## src/rtl/shftreg_pkg.sv

```systemverilog
// Shared definitions for the universal shift register family.
//   mode_e  : shift/rotate mode encodings driven on MODE
//   state_e : burst engine FSM states
package shftreg_pkg;

  typedef enum logic [1:0] {
    MODE_SR = 2'b00,  // logical shift right, InS enters at MSB
    MODE_SL = 2'b01,  // logical shift left, InS enters at LSB
    MODE_RR = 2'b10,  // rotate right
    MODE_RL = 2'b11   // rotate left
  } mode_e;

  typedef enum logic {
    ST_IDLE = 1'b0,
    ST_RUN  = 1'b1
  } state_e;

endpackage

```

## src/rtl/shftreg_step.sv

```systemverilog
// Combinational one-step next-value logic for the universal shift register.
// Shared by the single-step (SHFT) and burst paths.
// Ports:
//   mode_i  shift/rotate mode
//   d_i     current register contents
//   ins_i   serial input for logical shifts
//   d_o     register contents after one step
//   out_o   bit shifted or rotated out by this step
module shftreg_step
  import shftreg_pkg::*;
#(
  parameter int unsigned WIDTH = 8
) (
  input  mode_e            mode_i,
  input  logic [WIDTH-1:0] d_i,
  input  logic             ins_i,
  output logic [WIDTH-1:0] d_o,
  output logic             out_o
);

  always_comb begin
    d_o   = d_i;
    out_o = 1'b0;
    unique case (mode_i)
      MODE_SR: begin
        d_o   = {ins_i, d_i[WIDTH-1:1]};
        out_o = d_i[0];
      end
      MODE_SL: begin
        d_o   = {d_i[WIDTH-2:0], ins_i};
        out_o = d_i[WIDTH-1];
      end
      MODE_RR: begin
        d_o   = {d_i[0], d_i[WIDTH-1:1]};
        out_o = d_i[0];
      end
      MODE_RL: begin
        d_o   = {d_i[WIDTH-2:0], d_i[WIDTH-1]};
        out_o = d_i[WIDTH-1];
      end
      default: begin
        d_o   = d_i;
        out_o = 1'b0;
      end
    endcase
  end

endmodule

```

## src/rtl/shftreg_univ.sv

```systemverilog
// Universal shift register: parallel load, synchronous clear, single-step
// shift/rotate, and a burst engine performing NSHIFT steps per START.
// All state updates on the falling edge of CLK; RST is asynchronous.
// Ports:
//   CLK    clock (falling-edge active)     RST    async reset, active high
//   CLR    sync clear                      LD     parallel load of InP
//   InP    parallel data                   InS    serial input
//   MODE   00 SR, 01 SL, 10 RR, 11 RL      SHFT   single step in IDLE
//   START  begin burst                     NSHIFT burst length
//   D      register contents               SOUT   last bit shifted out
//   BUSY   burst in progress               DONE   one-cycle completion pulse
module shftreg_univ
  import shftreg_pkg::*;
#(
  parameter int unsigned WIDTH = 8,
  parameter int unsigned CNTW  = 4
) (
  input  logic             CLK,
  input  logic             RST,
  input  logic             CLR,
  input  logic             LD,
  input  logic [WIDTH-1:0] InP,
  input  logic             InS,
  input  logic [1:0]       MODE,
  input  logic             SHFT,
  input  logic             START,
  input  logic [CNTW-1:0]  NSHIFT,
  output logic [WIDTH-1:0] D,
  output logic             SOUT,
  output logic             BUSY,
  output logic             DONE
);

  state_e            state_q;
  mode_e             mode_q;
  logic [CNTW-1:0]   cnt_q;
  logic [WIDTH-1:0]  d_q;
  logic              sout_q;
  logic              busy_q;
  logic              done_q;

  mode_e             step_mode;
  logic [WIDTH-1:0]  step_d;
  logic              step_sout;

  // During a burst the latched mode drives the step; otherwise live MODE.
  assign step_mode = (state_q == ST_RUN) ? mode_q : mode_e'(MODE);

  shftreg_step #(
    .WIDTH(WIDTH)
  ) u_step (
    .mode_i (step_mode),
    .d_i    (d_q),
    .ins_i  (InS),
    .d_o    (step_d),
    .out_o  (step_sout)
  );

  always_ff @(negedge CLK or posedge RST) begin
    if (RST) begin
      state_q <= ST_IDLE;
      mode_q  <= MODE_SR;
      cnt_q   <= '0;
      d_q     <= '0;
      sout_q  <= 1'b0;
      busy_q  <= 1'b0;
      done_q  <= 1'b0;
    end else begin
      done_q <= 1'b0;
      if (CLR) begin
        state_q <= ST_IDLE;
        d_q     <= '0;
        sout_q  <= 1'b0;
        busy_q  <= 1'b0;
      end else if (LD) begin
        state_q <= ST_IDLE;
        d_q     <= InP;
        busy_q  <= 1'b0;
      end else if (state_q == ST_RUN) begin
        d_q    <= step_d;
        sout_q <= step_sout;
        cnt_q  <= cnt_q - CNTW'(1);
        if (cnt_q == CNTW'(1)) begin
          state_q <= ST_IDLE;
          busy_q  <= 1'b0;
          done_q  <= 1'b1;
        end
      end else if (START) begin
        // Zero-length burst completes immediately without entering RUN.
        if (NSHIFT != '0) begin
          state_q <= ST_RUN;
          mode_q  <= mode_e'(MODE);
          cnt_q   <= NSHIFT;
          busy_q  <= 1'b1;
        end else begin
          done_q <= 1'b1;
        end
      end else if (SHFT) begin
        d_q    <= step_d;
        sout_q <= step_sout;
      end
    end
  end

  assign D    = d_q;
  assign SOUT = sout_q;
  assign BUSY = busy_q;
  assign DONE = done_q;

endmodule

```

## config.mk

```make
export PLATFORM = asap7
export DESIGN_NAME = shftreg_univ
export DESIGN_NICKNAME = d
export VERILOG_FILES = /design/src/rtl/shftreg_pkg.sv /design/src/rtl/shftreg_step.sv /design/src/rtl/shftreg_univ.sv
export SDC_FILE = /design/constraint.sdc
export NUM_CORES = 1
export LEC_CHECK = 0
export BUFFER_PORTS_ARGS = -buffer_cell BUFx3_ASAP7_75t_R
export CORE_MARGIN = 1
export CORE_UTILIZATION = 36
export CORNER = TC
export DETAILED_ROUTE_END_ITERATION = 12
export SYNTH_ARGS = -nofsm -noshare
export SYNTH_HDL_FRONTEND = slang
export SYNTH_SLANG_ARGS = --single-unit
```

## constraint.sdc

```tcl
# times in ps, capacitances in fF
create_clock -name CLK -period 234 [get_ports CLK]
set_input_delay 11.7 -clock CLK [delete_from_list [all_inputs] [get_ports CLK]]
set_output_delay 11.7 -clock CLK [all_outputs]
set_load 10 [all_outputs]
```

### Word-level counts from Yosys, hierarchy flattened

Cells that the tools add are included.

* register bits: 18
* bits in latches: 0
* bits in writable memories: 0
* ROM bits: 0
* bits of input ports: 21
* output and inout port bits: 11
* word-level logic and storage cells: 68
* memories: 0

* $add $sub $neg: 1
* multiply operators: 0
* divide/modulo/power cells: 0
* $lt $le $gt $ge: 0
* equal/unequal tests: 8
* shifts and indexed selects: 0
* multiplexer cells: 34
* bitwise operators: 3
* reduce and logical (&&, ||, !) cells: 15

Operators with widths (count)
* 2-to-1 mux 8 bit: 5
* case mux 8 bit (4 select lines): 1
* 2-to-1 mux 1 bit: 23
* nonzero test 4 bit: 4
* 2-to-1 mux 4 bit: 3
* != test 4 x 3 -> 1 bit (second input constant): 2
* AND reduction 3 bit: 2
* AND reduction 5 bit: 1
* equality test 2 bit (second input constant): 2
* equality test 4 x 1 -> 1 bit (second input constant): 1
* AND reduction 4 bit: 1
* nonzero test 2 bit: 2
* OR reduction 2 bit: 2
* subtractor 4 x 1 -> 4 bit (second input constant): 1
* != test 3 x 2 -> 1 bit (second input constant): 1
* inverter 1 bit: 3
* nonzero test 3 bit: 1
* equality test 2 x 1 -> 1 bit (second input constant): 1
* zero test 2 bit: 1
* 2-to-1 mux 2 bit: 1
* != test 2 bit (second input constant): 1
* case mux 1 bit (2 select lines): 1
* AND reduction 2 bit: 1

### Logic depth before layout (Yosys ltp)

Gate-level depths: netlist of the first run.

* word-level depth: 9
* mapped depth: 6
* mapped depth without buffers: 5

### Cells and area by module

From an unflattened synthesis of the first run, not the netlist that was laid out.

* cell total of the unflattened synthesis: 146
* area total of the unflattened synthesis: 18.575 um2

By module, submodules not included
* shftreg_univ: instances 1, cells each 121, area an instance 16.169 um2, seq. area each 6.823 um2
* shftreg_step: instances 1, cells each 25, area an instance 2.406 um2, seq. area each 0.000 um2

==> results of run 1 <==
repair_timing:
action	CTS	global route
pin swaps	0	2
setup buffers	9	5
gates cloned	0	1
endpoints found under the setup margin	11	19
resized for setup	22	4
flip-flops by register name, indices dropped and copies added, names as in the netlist:
register and flops:
BUSY 1, D 8, DONE 1, SOUT 1
cnt_q 4, mode_q 2, state_q 1
routing by layer:
| layer | track usage [%] | up-vias | wire length, um |
|---|---|---|---|
| M7 | 0 | - | 0 |
| M6 | 0 | 0 | 0 |
| M5 | 3.25 | 0 | 23 |
| M4 | 2.49 | 33 | 34 |
| M3 | 12.2 | 90 | 212 |
| M2 | 13.1 | 903 | 162 |
| M1 | - | 698 | - |
worst reg2reg max path: cells and delay by family, from the launching register on:
family	cells	stage delay, ps
compound gates	3	99
buf+inv	2	40
flops	1	71
stage by stage:
step           power [mW]  setup TNS (ps)  std cells
5_1_grt             0.364            -747        306
3_5_place_dp        0.248            -904        270
4_1_cts             0.344            -669        300
3_3_place_gp        0.247            -889        270
2_1_floorplan       0.205            -447        159
6_report            0.348            -658        306
power by group:
group,internal [mW],switching [mW]
clock,0.0442,0.0554
sequential,0.0865,0.0125
combinational,0.0791,0.0703
total,0.210,0.138
cell usage after synthesis, drive strengths merged (4+ instances only):
cell / instances
INV: 24
AO21: 21
DFFASRHQN: 18
NAND2: 16
OA21: 14
OA211: 7
AND2: 5
AND3: 4
AOI21: 4
NOR2: 4
OR3: 4
kinds of logic after synthesis:
logic type | count (synthesis) | share of synthesized area [%]
DFF | 18 | 37.1
AOI/OAI and AO/OA | 58 | 34.9
and+or+nand+nor | 38 | 19.7
other | 1 | 0.238
buffers and inverters | 27 | 8.16
final cells by class:
cell class	instances	area (um2)	share of cell area (%)
tap	52	1.52	5.18
multi-input combinational	96	10.2	34.8
clock inverter	18	0.787	2.69
timing repair buffer	77	7.55	25.8
sequential	18	6.82	23.3
clock buffer	4	0.423	1.44
tie	18	0.787	2.69
inverter	23	1.21	4.13
worst min-delay path by stage:
| stage | start | to | slack (ps) | cells past startpoint |
|---|---|---|---|---|
| after floorplan | mode_q[1] | mode_q[1] | 67 | 2 |
| after global placement | SOUT | SOUT | 68 | 2 |
| after detailed placement | SOUT | SOUT | 69 | 2 |
| after CTS | mode_q[1] | mode_q[1] | 71 | 2 |
| after global routing | mode_q[1] | mode_q[1] | 72 | 2 |
| final | mode_q[1] | mode_q[1] | 70 | 2 |
cell usage in the layout (no fill, tap or decap), drive strengths merged, types with 2 or more instances in the layout:
master and instances:
AO21 21, OA21 14, BUF 81, INV 41, OR2 2, NOR2 4, AOI21 4, OR3 4
AO22 3, NAND2 16, OA211 7, DFFASRHQN 18, AND2 5, AO221 3, AND3 4, TIEHI 18
==> run_results.csv, run 1 <==
group,metric,value,unit
run_status,status,"finished, violations left",
run_status,violations,"negative setup slack",
sta,whs,70.3,ps
sta,setup_viol,11,
floorplanning,ios,32,
placed_design,gpl.final_weighted_congestion,0.525,
setup_path,cp.required,222,ps
finish,final_nets,276,
power,power.density,11900,mW/mm2
floorplanning,rows,26,
synthesis,synth_cell_types,29,
synthesis,synth-seq-cells,18,
setup_path,crit_family,"flip-flops",
placed_design,port_buffers,31,
floorplanning,die_width,9.15,um
drt,antenna_left,0,
synthesis,syn_avg_cell_area,0.130,um2
synthesis,synth_top_area_share,37.1,%
synthesis,synth_area_leader_cell,"DFFASRHQNx1",
setup_path,r2r_slack,5,ps
clocking,cts.htree.levels,1,
setup_path,worstPathCellList,"INVx3, BUFx6f",
grt,grt_max_degree,19,
synthesis,synthesis.area,18.4,um2
synthesis,ys.flop_type,"DFFASRHQNx1",
clocking,cts_made_buffers,3,
clocking,insertion_delay,61,ps
finish,post-route-util,59.0,%
clocking,clk_pin_slew,14,ps
setup_path,worstPathArrival,285,ps
synthesis,synthTopCellsByArea,"DFFASRHQNx1 (37%), AO21x1 (10%), OA21x2 (7.8%)",
clocking,hold_buffers,0,
drt,vias_per_cell,5.63,
sta,relSlewSlack,82.3,%
drt,drc,0,
finish,area_delta_synth_final,59.2,%
flow_run,maxCapViolCount,0,
sta,rsz0062_at_grt,"true",
setup_path,endpoint_kind,"primary output",
clocking,cts_tree,"built",
sta,final_hold_viol_count,0,
setup_path,crit_cells,2,
synthesis,seq_area_frac_synth,37.1,%
placed_design,hpwl,340,um
setup_path,reg2reg_to,"D[0]",
synthesis,yosys_warnings,1,
drt,drtIter0Drc,14,
grt,track_usage,6.34,%
grt,grt_pass1_vias,1696,
setup_path,path_buf_inv,2,
clocking,clockRootBuffer,"BUFx2",
setup_path,rr_worst_depth,5,
finish,diodes,0,
setup_path,start_kind,"flop",
power,p_leak,24.8,nW
finish,drive_gt1_share,49.6,%
finish,fillers,286,
sta,fin_ws,-63.1,ps
floorplanning,die_area,83.7,um2
drt,dr.pass1.iters,3,
drt,wl_per_cell,1.42,um
clocking,cts_sinks,18,
placed_design,place_area,26.0,um2
sta,fin_worst_skew,5.58,ps
floorplanning,start_util,37.1,%
setup_path,endpoint,"D[7]",
power,ir_drop,3090,uV
sta,drv_slew,0,
setup_path,path_max_fanout,2,
drt,drt-total-wl,433,um
grt,grt_overflow,0,
synthesis,async_flop_share,100,%
clocking,clock_path_buffers,2,
synthesis,syn_inst,142,
setup_path,slowest_stage,"DFFASRHQNx1",
floorplanning,core-area,49.7,um2
finish,design_area,29.3,um2
grt,grt_pass1_wl,699,um
setup_path,crit_start,"D[7]",
min_path,holdCritPathClass,"flop to flop",
setup_path,r2r-start,"state_q",
sta,tightest_slew,56.6,ps
setup_path,crit_type,"flop to primary output",
setup_path,worst_path_largest_cell_delay,68,ps
floorplanning,die_height,9.15,um
placed_design,dp_slack,-58.7,ps
drt,vias,1724,
No activity file was read; power rests on OpenSTA's default activity.
==> run 2: changes to the inputs <==
--- a/config.mk
+++ b/config.mk
@@ -9,7 +9,9 @@
 export CORE_MARGIN = 1
 export CORE_UTILIZATION = 36
 export CORNER = TC
+export CTS_BUF_LIST = BUFx8_ASAP7_75t_R
 export DETAILED_ROUTE_END_ITERATION = 12
+export GPL_TIMING_DRIVEN = 1
 export SYNTH_ARGS = -nofsm -noshare
 export SYNTH_HDL_FRONTEND = slang
 export SYNTH_SLANG_ARGS = --single-unit
==> run 2 against run 1 <==
The flow still finishes with violations (negative setup slack). Sequential power grew 0.4%. Clock power grew 16%. Clock-buffer cell count shrank 1. Setup slack gained 3.2 ps. Critical path depth is the same. Cell area is essentially flat.
==> run_results.csv, run 2 (synthesis gave the netlist of run 1 again) <==
group,metric,value,unit
finish,post-route-util,59.0,%
clocking,cts_sinks,18,
drt,dr.pass1.iters,2,
grt,grt_pass1_vias,1704,
floorplanning,die_height,9.15,um
placed_design,hpwl,340,um
setup_path,start_kind,"flop",
grt,track_usage,6.36,%
finish,diodes,0,
finish,stdcell_count,305,
power,power.total,0.364,mW
drt,drtIter0Drc,17,
grt,grt_pass1_wl,699,um
floorplanning,start_util,37.1,%
drt,wl_per_cell,1.43,um
finish,mostFrequentLayoutCells,"BUFx3 (63), INVx1 (31), AO21x1 (20)",
power,seqPwrFrac,27.3,%
min_path,holdCritPathClass,"flop to flop",
placed_design,port_buffers,31,
drt,drc,0,
power,ir_drop,2900,uV
finish,final_nets,275,
grt,grt_max_degree,19,
finish,drive_gt1_share,49.8,%
floorplanning,rows,26,
power,p_clk_share,31.8,%
finish,largest_reg_flops,8,
finish,area_delta_synth_final,59.4,%
sta,tightest_slew,56.4,ps
drt,vias_per_cell,5.68,
power,power.switching,0.140,mW
clocking,cts.htree.levels,1,
setup_path,path_max_fanout,2,
floorplanning,die_area,83.7,um2
run_status,violations,"negative setup slack",
floorplanning,die_width,9.15,um
sta,setup_viol,11,
finish,fillers,282,
placed_design,placed_cells,270,
clocking,cts_tree,"built",
flow_run,maxCapViolCount,0,
grt,grt_overflow,0,
clocking,cts_made_buffers,3,
setup_path,endpoint_kind,"primary output",
run_status,status,"finished, violations left",
sta,fin_ws,-59.9,ps
power,comb_power_share,40.9,%
power,p_sw_share,38.6,%
setup_path,worstPathArrival,282,ps
finish,layout_commonest_cell,"BUFx3",
sta,final_hold_viol_count,0,
sta,drv_slew,0,
power,p_leak,24.8,nW
clocking,hold_buffers,0,
drt,drt-total-wl,436,um
placed_design,gpl.final_weighted_congestion,0.525,
sta,fin_worst_skew,2.82,ps
power,power.density,12400,mW/mm2
clocking,insertion_delay,60,ps
drt,vias,1732,
sta,rsz0062_at_grt,"true",
floorplanning,ios,32,
floorplanning,core-area,49.7,um2
drt,antenna_left,0,
power,internal_power,0.223,mW
clocking,clk_pin_slew,10,ps
clocking,clockRootBuffer,"BUFx8",
clocking,clock_path_buffers,2,
sta,relSlewSlack,82.4,%
setup_path,crit_type,"flop to primary output",
sta,setup_tns,-619,ps
setup_path,cp.required,222,ps
## run 2: cell count changes in the layout (fill, tap and decap cells not counted), sizes merged
cell | previous run | this run
INV | 41 | 42
BUF | 81 | 79
## run 2: through the flow
stage	worst slack, ps	area [um2]	hold slack [ps]
global route	-65.5	29.3	72.0
floorplan	-34.7	19.4	67.5
detailed placement	-58.7	26.0	69.3
global placement	-58.5	26.0	68.4
CTS	-60.2	28.8	71.3
finish	-59.9	29.3	70.4
## run 2: worst paths after layout
kind,from,endpoint,slack (ps),cells past startpoint
max in group asynchronous,RST,cnt_q[3],122,3
max,D[7],D[7],-60,2
min in group asynchronous,RST,cnt_q[2],94,3
min reg2reg,mode_q[1],mode_q[1],70,2
min,mode_q[1],mode_q[1],70,2
max reg2reg,state_q,D[2],8,5
## run 2: power by group through the flow
stage          clock (mW)  combinational, mW  sequential [mW]
2_1_floorplan      0.0185             0.0862            0.100
3_3_place_gp       0.0185              0.128            0.100
3_5_place_dp       0.0185              0.129            0.100
4_1_cts             0.117              0.144           0.0994
5_1_grt             0.125              0.155            0.100
6_report            0.116              0.149           0.0994
## run 2: final cells by class
| cell class | instances | area, um2 | area share [%] |
|---|---|---|---|
| Sequential cell | 18 | 6.82 | 23.3 |
| Multi-Input combinational cell | 96 | 10.2 | 34.8 |
| Clock buffer | 3 | 0.525 | 1.79 |
| Tap cell | 52 | 1.52 | 5.17 |
| Timing Repair Buffer | 76 | 7.41 | 25.3 |
| Inverter | 23 | 1.21 | 4.13 |
| Clock inverter | 19 | 0.846 | 2.88 |
| Tie cell | 18 | 0.787 | 2.69 |
## run 2: repair_timing
item / CTS / global route
endpoints found under the hold margin: 0 / 0
pin swaps: 0 / 1
setup buffers: 9 / 5
endpoints found under the setup margin: 11 / 14
resized for setup: 22 / 2
## run 2: worst max-delay path, stage by stage (launching register included)
cell	delay, ps
DFFASRHQNx1	66
INVx3	14
BUFx6f	24
## run 2: routing by layer
layer	wire [um]	GRT usage [%]	share of wire (%)
M2	166	13.1	38
M4	30	2.54	6.9
M6	0	0	0
M5	23	3.45	5.3
M7	0	0	0
M3	215	12.1	49
==> run 3: changes to the inputs <==
--- a/config.mk
+++ b/config.mk
@@ -5,6 +5,7 @@
 export SDC_FILE = /design/constraint.sdc
 export NUM_CORES = 1
 export LEC_CHECK = 0
+export ABC_AREA = 1
 export BUFFER_PORTS_ARGS = -buffer_cell BUFx3_ASAP7_75t_R
 export CORE_MARGIN = 1
 export CORE_UTILIZATION = 36
==> run 3 against run 2 <==
The run still ends with negative setup slack unresolved. Clock-buffer cell count is the same. Worst hold slack lost 11 ps. Largest cell class unchanged. Register-to-register slack gained 6 ps. Critical endpoint is now D[0]. Utilization shrank 4.9 points.
==> run_results.csv, run 3 <==
group,metric,value,unit
synthesis,async_flop_share,100,%
clocking,cts_sinks,18,
sta,rsz0062_at_grt,"true",
setup_path,rr_worst_depth,6,
floorplanning,ios,32,
clocking,cts_made_buffers,3,
floorplanning,die_width,9.69,um
clocking,clk_pin_slew,9,ps
finish,fillers,352,
drt,antenna_left,0,
synthesis,synth_compound_area_share,24.6,%
grt,grt_pass1_wl,719,um
clocking,cts.htree.levels,1,
finish,layout_commonest_cell,"BUFx3",
drt,drtIter0Drc,15,
synthesis,synthesis.area,21.3,um2
drt,drt-total-wl,411,um
finish,drive_gt1_share,40.2,%
flow_run,maxCapViolCount,0,
drt,wl_per_cell,1.26,um
sta,final_hold_viol_count,0,
floorplanning,die_area,94.0,um2
synthesis,synthTopCellsByArea,"DFFASRHQNx1 (32%), AOI21x1 (9.8%), NAND2x1 (9.4%)",
placed_design,port_buffers,31,
power,power.total,0.369,mW
finish,largest_reg_flops,8,
floorplanning,start_util,36.8,%
synthesis,yosys_warnings,1,
drt,dr.pass1.iters,2,
setup_path,crit_type,"flop to primary output",
power,p_leak,25.3,nW
setup_path,endpoint_kind,"primary output",
setup_path,start_kind,"flop",
finish,area_delta_synth_final,47.3,%
finish,final_nets,293,
clocking,insertion_delay,59,ps
setup_path,worstPathArrival,281,ps
floorplanning,rows,28,
run_status,status,"finished, violations left",
clocking,clock_path_buffers,2,
synthesis,synth_top_area_share,32.0,%
drt,vias,1719,
finish,post-route-util,54.1,%
grt,track_usage,5.79,%
placed_design,placed_cells,301,
drt,drc,0,
placed_design,gpl.final_weighted_congestion,0.525,
sta,setup_viol,11,
synthesis,syn_inst,170,
synthesis,synth-seq-cells,18,
power,ir_drop,3370,uV
synthesis,synth_cell_types,25,
sta,fin_ws,-59.1,ps
min_path,hold_path_depth,1,
sta,tightest_slew,91.7,ps
clocking,clockRootBuffer,"BUFx8",
finish,stdcell_count,327,
finish,diodes,0,
setup_path,cp.required,222,ps
drt,vias_per_cell,5.26,
synthesis,synth-simple-area-share,29.8,%
synthesis,seq_area_frac_synth,32.0,%
finish,ff_latch_area,6.82,um2
synthesis,synth_xor_area_share,1.50,%
synthesis,ys_top_cells_by_count,"INVx1 (35), NAND2x1 (23), AOI21x1 (18), DFFASRHQNx1 (18), OAI21x1 (12)",
clocking,cts_tree,"built",
finish,design_area,31.4,um2
run_status,violations,"negative setup slack",
sta,relSlewSlack,71.3,%
synthesis,syn_avg_cell_area,0.125,um2
setup_path,path_max_fanout,2,
power,power.density,11800,mW/mm2
min_path,holdCritPathClass,"flop to flop",
synthesis,yosys.cell_count.top_type,"INVx1",
floorplanning,die_height,9.69,um
grt,grt_pass1_vias,1772,
placed_design,hpwl,330,um
synthesis,ys.flop_type,"DFFASRHQNx1",
finish,mostFrequentLayoutCells,"BUFx3 (53), INVx1 (41), NAND2x1 (23)",
finish,multi_input_area,12.0,um2
floorplanning,core-area,58.0,um2
grt,grt_overflow,0,
sta,fin_worst_skew,2.58,ps
synthesis,synth_area_leader_cell,"DFFASRHQNx1",
placed_design,place_area,28.9,um2
synthesis,synth_comb_area_leader,"simple AND/OR/NAND/NOR gates",
synthesis,synth-adder-area-share,0,%
sta,drv_slew,0,
grt,grt_max_degree,19,
==> run 3: final cells by class <==
class | instances | area share, %
tie cells | 18 | 2.51
multi-input cells | 108 | 38.1
clock inverters | 19 | 2.69
inverters | 36 | 5.90
well taps | 56 | 5.20
flip-flops and latches | 18 | 21.7
clock buffers | 3 | 1.67
repair buffers | 69 | 22.2
==> run 3: cell families after synthesis <==
logic type / count (synthesis)
and+or+nand+nor: 62
other: 1
buffers and inverters: 43
xor gates and xnor gates: 2
AOI/OAI and AO/OA: 44
DFF: 18
==> run 3: path summary, 6_finish.rpt <==
check                           from        end  slack, ps
max in group asynchronous        RST       D[0]        120
min in group asynchronous        RST   cnt_q[3]         94
setup reg to reg             state_q       D[3]         14
setup / recovery                D[0]       D[0]        -59
hold reg to reg            mode_q[1]  mode_q[1]         60
hold / removal             mode_q[1]  mode_q[1]         60
==> run 3: where the power goes <==
group          internal, mW  switching, mW
logic                0.0708         0.0846
registers            0.0854         0.0141
clock network        0.0580         0.0562
==> run 3: worst max-delay path, stage by stage, from the launching register on <==
cell and delay [ps]:
DFFASRHQNx1 65, INVx2 16, BUFx6f 24
==> run 3: metrics by stage <==
step | hold WS, ps | worst slack, ps | TNS (ps)
detailed placement | 60.6 | -47.5 | -692
global placement | 59.4 | -46.0 | -684
finish | 59.6 | -59.1 | -597
floorplan | 57.6 | -39.0 | -262
CTS | 60.2 | -59.8 | -607
global route | 61.3 | -64.9 | -653
==> run 3: routing by layer <==
metal	vias up	global-route usage [%]	routed length, um
M3	69	10.3	184
M5	0	3.87	32
M4	33	1.98	29
M6	0	0	0
M7	-	0	0
M2	897	12.5	164
M1	720	-	-
==> run 3: timing repair <==
item / CTS / global route
endpoints found under the setup margin: 18 / 11
hold buffers: 0 / 0
hold endpoints to repair: 0 / 0
resized for setup: 24 / 0
setup buffers: 4 / 1
